==> config.mk <==
export PLATFORM = asap7
export DESIGN_NAME = y_pattern_tx_flat
export DESIGN_NICKNAME = d
export VERILOG_FILES = /design/src/rtl/y_wave_pkg.sv /design/src/rtl/y_pattern_tx_if.sv /design/src/rtl/y_pattern_gen.sv /design/src/rtl/y_pattern_tx.sv /design/src/flat_wrapper.sv
export SDC_FILE = /design/constraint.sdc
export NUM_CORES = 1
export LEC_CHECK = 0
export ABC_CLOCK_PERIOD_IN_PS = 310
export BUFFER_PORTS_ARGS = -buffer_cell BUFx2_ASAP7_75t_R
export CORE_MARGIN = 1.2
export CORE_UTILIZATION = 58
export CORNER = BC
export CTS_CLUSTER_SIZE = 16
export DETAILED_ROUTE_END_ITERATION = 8
export PLACE_DENSITY = 0.87
export SLEW_MARGIN = 20
export SYNTH_ARGS = -nofsm -noshare
export SYNTH_HDL_FRONTEND = slang
export SYNTH_HIERARCHICAL = 1
export SYNTH_MINIMUM_KEEP_SIZE = 0
export SYNTH_SLANG_ARGS = --single-unit
export TNS_END_PERCENT = 100
==> constraint.sdc <==
# times in ps, capacitances in fF
create_clock -name clk -period 310 [get_ports clk]
set_input_delay 46.5 -clock clk [delete_from_list [all_inputs] [get_ports clk]]
set_output_delay 46.5 -clock clk [all_outputs]
set_load 1 [all_outputs]
==> src/rtl/y_wave_pkg.sv <==
// Shared definitions for the y_wave video blocks.
//   - FSM state codes for the packet source
//   - Avalon-ST Video packet type nibbles and the interlace nibble
//   - symbol width and the colour-bar lookup
package y_wave_pkg;

    localparam int unsigned SYM_W = 8;

    localparam logic [3:0] PKT_CTRL       = 4'hF;
    localparam logic [3:0] PKT_VID        = 4'h0;
    localparam logic [3:0] INTERLACE_PROG = 4'h3;

    // State register holds the beat that will be loaded on the next free slot.
    typedef logic [2:0] state_t;
    localparam state_t ST_IDLE  = 3'd0;
    localparam state_t ST_C_HDR = 3'd1;
    localparam state_t ST_C_D1  = 3'd2;
    localparam state_t ST_C_D2  = 3'd3;
    localparam state_t ST_C_D3  = 3'd4;
    localparam state_t ST_V_HDR = 3'd5;
    localparam state_t ST_V_PIX = 3'd6;

    // Eight vertical bars, left to right; symbol 2 is the top byte.
    function automatic logic [3*SYM_W-1:0] bar_colour(input logic [2:0] idx);
        logic [3*SYM_W-1:0] c;
        case (idx)
            3'd0:    c = 24'hFFFFFF; // white
            3'd1:    c = 24'hFFFF00; // yellow
            3'd2:    c = 24'h00FFFF; // cyan
            3'd3:    c = 24'h00FF00; // green
            3'd4:    c = 24'hFF00FF; // magenta
            3'd5:    c = 24'hFF0000; // red
            3'd6:    c = 24'h0000FF; // blue
            default: c = 24'h000000; // black
        endcase
        return c;
    endfunction

    // Control-packet beat: one nibble per symbol in bits [3:0], upper nibble zero.
    function automatic logic [3*SYM_W-1:0] nib_beat(input logic [3:0] s2, input logic [3:0] s1,
                                                    input logic [3:0] s0);
        return {4'h0, s2, 4'h0, s1, 4'h0, s0};
    endfunction

endpackage

==> src/rtl/y_pattern_tx_if.sv <==
// Avalon-ST Video stream bundle.
//   data  : beat data, symbol 0 in [7:0]
//   valid : beat valid (source)
//   ready : sink ready
//   sop   : first beat of a packet
//   eop   : last beat of a packet
interface y_pattern_tx_if #(
    parameter int unsigned DATA_W = 24
);
    logic [DATA_W-1:0] data;
    logic              valid;
    logic              ready;
    logic              sop;
    logic              eop;

    modport master (output data, output valid, output sop, output eop, input ready);
    modport slave  (input data, input valid, input sop, input eop, output ready);
endinterface

==> src/rtl/y_pattern_gen.sv <==
// Combinational test-pattern pixel generator.
//   x_lo, y_lo : low 8 bits of the raster position
//   sel        : 0 flat grey, 1 horizontal ramp, 2 vertical ramp, 3 colour bars
//   pixel      : 3-symbol pixel
module y_pattern_gen
    import y_wave_pkg::*;
(
    input  logic [7:0]         x_lo,
    input  logic [7:0]         y_lo,
    input  logic [1:0]         sel,
    output logic [3*SYM_W-1:0] pixel
);

    always_comb begin
        pixel = '0;
        case (sel)
            2'd0:    pixel = {3{8'h80}};
            2'd1:    pixel = {3{x_lo}};
            2'd2:    pixel = {3{y_lo}};
            default: pixel = bar_colour(x_lo[7:5]); // 32-pixel-wide bars
        endcase
    end

endmodule

==> src/rtl/y_pattern_tx.sv <==
// Avalon-ST Video packet source: per frame, one control packet (width/height) followed by
// one video packet of generated test pixels, with sop/eop framing and ready back-pressure.
//   clk, rst           : clock, synchronous active-high reset
//   enable             : run frames continuously; low stops after the current frame
//   pattern_sel        : pixel pattern, latched at frame start
//   control_in_data    : [11:0] width, [23:12] height, [35:24] ignored
//   control_in_valid   : strobe loading the pending dimensions
//   video_out          : stream master (data/valid/sop/eop out, ready in)
//   frame_done         : 1-cycle pulse after the last pixel beat is accepted
module y_pattern_tx
    import y_wave_pkg::*;
#(
    parameter int unsigned DATA_W     = 24,
    parameter int unsigned DIM_W      = 12,
    parameter int unsigned DEF_WIDTH  = 256,
    parameter int unsigned DEF_HEIGHT = 256
) (
    input  logic                  clk,
    input  logic                  rst,
    input  logic                  enable,
    input  logic [1:0]            pattern_sel,
    input  logic [35:0]           control_in_data,
    input  logic                  control_in_valid,
    y_pattern_tx_if.master        video_out,
    output logic                  frame_done
);

    localparam logic [DIM_W-1:0] DEF_W = DIM_W'(DEF_WIDTH);
    localparam logic [DIM_W-1:0] DEF_H = DIM_W'(DEF_HEIGHT);

    state_t             state;
    logic [DIM_W-1:0]   pend_w, pend_h, act_w, act_h;
    logic [DIM_W-1:0]   x, y;
    logic [1:0]         act_sel;
    logic               last_out;   // the beat currently held is the frame's last pixel
    logic [DATA_W-1:0]  out_data;
    logic               out_valid, out_sop, out_eop;

    logic               load, latch, x_last, y_last;
    logic [15:0]        w16, h16;
    logic [3*SYM_W-1:0] pixel;
    logic               unused_ctrl;

    assign unused_ctrl = ^control_in_data[35:24];

    assign video_out.data  = out_data;
    assign video_out.valid = out_valid;
    assign video_out.sop   = out_sop;
    assign video_out.eop   = out_eop;

    assign load   = !out_valid || video_out.ready;
    // Frame parameters are captured on leaving IDLE or on the slot after the last pixel goes.
    assign latch  = enable && ((state == ST_IDLE) || (state == ST_V_PIX && load && last_out));
    assign x_last = (x == act_w - DIM_W'(1));
    assign y_last = (y == act_h - DIM_W'(1));
    assign w16    = 16'(act_w);
    assign h16    = 16'(act_h);

    function automatic logic [DIM_W-1:0] or_def(input logic [DIM_W-1:0] v,
                                               input logic [DIM_W-1:0] d);
        return (v == '0) ? d : v;
    endfunction

    y_pattern_gen u_gen (
        .x_lo  (x[7:0]),
        .y_lo  (y[7:0]),
        .sel   (act_sel),
        .pixel (pixel)
    );

    always_ff @(posedge clk) begin
        if (rst) begin
            state      <= ST_IDLE;
            pend_w     <= DEF_W;
            pend_h     <= DEF_H;
            act_w      <= DEF_W;
            act_h      <= DEF_H;
            act_sel    <= 2'd0;
            x          <= '0;
            y          <= '0;
            last_out   <= 1'b0;
            out_data   <= '0;
            out_valid  <= 1'b0;
            out_sop    <= 1'b0;
            out_eop    <= 1'b0;
            frame_done <= 1'b0;
        end else begin
            frame_done <= 1'b0;
            if (control_in_valid) begin
                pend_w <= control_in_data[DIM_W-1:0];
                pend_h <= control_in_data[12 +: DIM_W];
            end
            if (latch) begin
                act_w   <= or_def(pend_w, DEF_W);
                act_h   <= or_def(pend_h, DEF_H);
                act_sel <= pattern_sel;
            end
            if (load) begin
                case (state)
                    ST_IDLE: begin
                        if (enable) state <= ST_C_HDR;
                    end
                    ST_C_HDR: begin
                        out_valid <= 1'b1;
                        out_data  <= DATA_W'(nib_beat(4'h0, 4'h0, PKT_CTRL));
                        out_sop   <= 1'b1;
                        out_eop   <= 1'b0;
                        state     <= ST_C_D1;
                    end
                    ST_C_D1: begin
                        out_data <= DATA_W'(nib_beat(w16[7:4], w16[11:8], w16[15:12]));
                        out_sop  <= 1'b0;
                        state    <= ST_C_D2;
                    end
                    ST_C_D2: begin
                        out_data <= DATA_W'(nib_beat(h16[11:8], h16[15:12], w16[3:0]));
                        state    <= ST_C_D3;
                    end
                    ST_C_D3: begin
                        out_data <= DATA_W'(nib_beat(INTERLACE_PROG, h16[3:0], h16[7:4]));
                        out_eop  <= 1'b1;
                        state    <= ST_V_HDR;
                    end
                    ST_V_HDR: begin
                        out_data <= DATA_W'(nib_beat(4'h0, 4'h0, PKT_VID));
                        out_sop  <= 1'b1;
                        out_eop  <= 1'b0;
                        x        <= '0;
                        y        <= '0;
                        state    <= ST_V_PIX;
                    end
                    ST_V_PIX: begin
                        if (last_out) begin
                            // Last pixel accepted: one empty slot, then next frame or idle.
                            out_valid  <= 1'b0;
                            out_sop    <= 1'b0;
                            out_eop    <= 1'b0;
                            last_out   <= 1'b0;
                            frame_done <= 1'b1;
                            state      <= enable ? ST_C_HDR : ST_IDLE;
                        end else begin
                            out_data <= DATA_W'(pixel);
                            out_sop  <= 1'b0;
                            out_eop  <= x_last && y_last;
                            if (x_last) begin
                                x <= '0;
                                if (y_last) begin
                                    y        <= '0;
                                    last_out <= 1'b1;
                                end else begin
                                    y <= y + DIM_W'(1);
                                end
                            end else begin
                                x <= x + DIM_W'(1);
                            end
                        end
                    end
                    default: state <= ST_IDLE;
                endcase
            end
        end
    end

endmodule

==> src/flat_wrapper.sv <==
// flat-port wrapper written by rule: the top's interface ports become plain ports
module y_pattern_tx_flat import y_wave_pkg::*;
#(
    parameter int unsigned DATA_W     = 24,
    parameter int unsigned DIM_W      = 12,
    parameter int unsigned DEF_WIDTH  = 256,
    parameter int unsigned DEF_HEIGHT = 256
)
  (clk, rst, enable, pattern_sel, control_in_data, control_in_valid, frame_done, video_out_data, video_out_valid, video_out_sop, video_out_eop, video_out_ready);
  y_pattern_tx_if #(.DATA_W(DATA_W)) video_out_i ();
  input  logic clk;
  input  logic rst;
  input  logic enable;
  input  logic [1:0] pattern_sel;
  input  logic [35:0] control_in_data;
  input  logic control_in_valid;
  output logic frame_done;
  output wire logic [$bits(video_out_i.data)-1:0] video_out_data;
  output wire logic [$bits(video_out_i.valid)-1:0] video_out_valid;
  output wire logic [$bits(video_out_i.sop)-1:0] video_out_sop;
  output wire logic [$bits(video_out_i.eop)-1:0] video_out_eop;
  input wire logic [$bits(video_out_i.ready)-1:0] video_out_ready;
  assign video_out_data = video_out_i.data;
  assign video_out_valid = video_out_i.valid;
  assign video_out_sop = video_out_i.sop;
  assign video_out_eop = video_out_i.eop;
  assign video_out_i.ready = video_out_ready;
  y_pattern_tx #(.DATA_W(DATA_W), .DIM_W(DIM_W), .DEF_WIDTH(DEF_WIDTH), .DEF_HEIGHT(DEF_HEIGHT)) u_core (.clk(clk), .rst(rst), .enable(enable), .pattern_sel(pattern_sel), .control_in_data(control_in_data), .control_in_valid(control_in_valid), .video_out(video_out_i), .frame_done(frame_done));
endmodule
==> qor.yml <==
run_status:
  status: "finished, final reports clean"
finish:
  num-fill-cells: 748
  antenna_cells: 0
  syn2layout_area_growth_pct: 8.60
  layout.nets: 846
  instances_no_fill: 900
  drive_above_1_share_pct: 40.7
timing:
  period_minus_slack_ps: 297
  worst_pin_slew_ps: 120
  slew_headroom_pct: 62.5
  fin_crit_sh_pct: 95.7
  max_freq_ghz: 3.37
  finalHoldViolations: 0
  whs_ps: 12.2
  final.setup.tns_ps: 0
  setup_viol: 0
  fin_ws_ps: 13.3
  slew_violations: 0
  worst_clock_skew_ps: 4.38
  rsz0062_at_grt: "no"
cts:
  cts_resized: 0
  ctsHoldBuffers: 0
  clock_latency_ps: 52
  postCtsSetupBuffers: 0
  cts_max_level: 3
  cts_root_buf: "BUFx4"
  cts.clk_slew.worst_paths_ps: 24
  cts_buffers: 9
  cts.sinks: 106
  clockBufferDepth: 2
  cts_tree: "done"
run:
  cap_viol_max_count: 0
die:
  start_util_pct: 59.4
  dieArea_um2: 226
  rows: 46
  ios: 71
  die_width_um: 15.0
  chipHeight_um: 15.0
  core_area_um2: 156
worst_setup_path:
  worstReg2RegStart: "u_core/act_w[3]$_SDFFE_PP0P_"
  crit_required_ps: 354
  critPathMaxFanout: 12
  r2r_slack_ps: 13
  critPathLaunchType: "flop"
  criticalPathCategory: "flop to flop"
  r2r-end: "u_core/y[8]$_SDFFE_PP0P_"
  rr_worst_depth: 8
  critPathCaptureType: "flop"
  worst_ep_arrival_time_ps: 341
grt:
  grt_pass1_wl_um: 2880
  track_usage_pct: 9.69
  grt_max_degree: 49
  grt_pass1_vias: 6062
  grt_remaining_overflow: 0
min_path:
  min_path_cells: 2
  holdPathEnd: "u_core/pend_h[1]$_SDFFE_PP0P_"
  min-delay-start: "control_in_data[13]"
  hp-class: "input pin to flop"
pwr:
  switchingPower_uw: 439
  combPwrFrac_pct: 29.3
  sw_frac_of_total_pct: 31.3
  p_int_uw: 962
  pwr-share-clk_pct: 27.0
  powerDensity_nw_per_um2: 14000
  finalPower_mw: 1.40
  leakagePower_nw: 68.2
  p_seq_share_pct: 43.7
  ir_worst_vdd_mv: 4.03
place:
  io_buffers: 58
  gp_congestion: 0.601
  detailedPlace.worstSlack_ps: 15.4
  placed_cells: 884
  place_hpwl_um: 1360
synthesis:
  ys_warn_count: 34
  synth-seq-cells: 106
  ys_seq_area_share_pct: 33.5
  synth_cell_type_count: 39
  synth_nets: 801
  syn_inst: 758
  syn_area_per_cell_um2: 0.122
  netlist_area_um2: 92.4
detailed_routing:
  drc: 0
  drt_iter0_markers: 200
  wl_per_cell_um: 2.02
  detail-route-antenna-nets: 0
  first_pass_iters: 4
  vias: 6751
  via_per_inst: 7.50
  finalWirelength_um: 1810
-- sequential cells by signal, indices dropped and copies added (netlist names) --
name,count
u_core/video_out.data,24
u_core/act_h,12
u_core/act_w,12
u_core/pend_h,12
u_core/pend_w,12
u_core/x,12
u_core/y,12
u_core/state,3
u_core/act_sel,2
u_core/frame_done,1
u_core/last_out,1
u_core/video_out.eop,1
u_core/video_out.sop,1
u_core/video_out.valid,1
-- routing by layer --
metal	wire length, um	GRT usage, %	share of wire (%)
M2	688	22.7	38
M3	897	19.6	49
M4	190	2.29	10
M5	35	2.49	1.9
M6	2	0	0.11
M7	0	0	0
-- how the worst max path moves through the flow --
| stage | startpoint | endpoint | cells past startpoint |
|---|---|---|---|
| floorplan | u_core/act_w[1]$_SDFFE_PP0P_ | u_core/y[11]$_SDFFE_PP0P_ | 10 |
| global placement | u_core/act_w[3]$_SDFFE_PP0P_ | u_core/y[11]$_SDFFE_PP0P_ | 8 |
| finish | u_core/act_w[3]$_SDFFE_PP0P_ | u_core/y[8]$_SDFFE_PP0P_ | 8 |
| detailed placement | u_core/act_w[3]$_SDFFE_PP0P_ | u_core/y[11]$_SDFFE_PP0P_ | 8 |
| global route | u_core/act_w[3]$_SDFFE_PP0P_ | u_core/y[8]$_SDFFE_PP0P_ | 8 |
| CTS | u_core/act_w[3]$_SDFFE_PP0P_ | u_core/y[8]$_SDFFE_PP0P_ | 8 |
-- power groups by stage --
stage	clock network [mW]	registers (mW)	logic (mW)
after floorplan	0	0.626	0.359
after global placement	0	0.630	0.399
after detailed placement	0	0.632	0.407
after CTS	0.380	0.611	0.408
after global routing	0.395	0.614	0.426
final	0.379	0.612	0.410
-- worst max-delay path, cell delays in order (launching register included) --
cell      delay, ps
DFFHQNx1         53
AND4x2           36
AND4x1           28
XNOR2x2          26
OA211x2          21
OR4x1            32
AO21x1           23
NOR2x1           31
AO221x2          37
-- area by class of cell --
| type | instances | area [um^2] | share of cell area, % |
|---|---|---|---|
| clock buffers | 12 | 2.03 | 2.02 |
| well taps | 92 | 2.68 | 2.67 |
| multi-input cells | 504 | 53.0 | 52.8 |
| repair buffers | 83 | 6.42 | 6.39 |
| flip-flops and latches | 106 | 30.9 | 30.8 |
| clock inverters | 4 | 0.816 | 0.814 |
| inverters | 99 | 4.48 | 4.46 |
-- cell usage in the layout (no fill, tap or decap), types with 25 or more instances in the layout --
cell      count
OR3x1        31
BUFx2        58
NAND2x1      80
AND3x1       48
OA211x2      60
AO21x1       27
DFFHQNx1    106
BUFx3        25
INVx1        98
OA21x2       57
-- cell families (layout without fill, tap and decap cells) --
family,count (synthesis),in the layout,synth area share [%]
flops,106,106,33.5
xor+xnor,30,30,5.21
buf+inv,148,198,9.17
simple gates,267,267,27.1
compound gates,207,207,25.1
-- through the flow --
stage	area (um^2)	utilization [%]
5_1_grt	100	64.5
3_5_place_dp	97.5	62.7
6_report	100	64.5
4_1_cts	100	64.5
3_3_place_gp	97.5	62.7
2_1_floorplan	92.4	-
-- synth_stat cells --
cell type,n,share of area (%)
NAND2x1,80,7.6
NOR2x1,24,2.3
AND2x4,8,1.3
OR2x2,15,1.4
OR3x2,1,0.11
DFFHQNx1,106,33
INVx1,98,4.6
BUFx3,8,0.76
AOI211x1,1,0.19
AND3x1,48,4.5
BUFx4f,1,0.13
AOI21x1,11,1.4
AND5x1,6,0.76
AND4x2,1,0.13
BUFx12f,1,0.28
OR5x1,4,0.50
AO221x2,2,0.35
NAND3x1,1,0.17
AO221x1,13,2.1
AO21x2,21,2.3
BUFx6f,1,0.16
XNOR2x2,19,3.3
OA21x2,57,6.3
AOI221x1,1,0.22
AND2x2,22,2.1
AND4x1,10,1.1
NOR3x1,2,0.35
AO211x2,1,0.25
OR4x1,10,1.1
OAI21x1,6,0.76
XOR2x2,11,1.9
BUFx2,38,3.0
NOR2x2,3,0.47
INVx11,1,0.21
AND5x2,1,0.32
OA22x2,7,1.1
AO21x1,27,2.6
OR3x1,31,2.9
OA211x2,60,7.6
No activity file was read; power rests on OpenSTA's default activity.
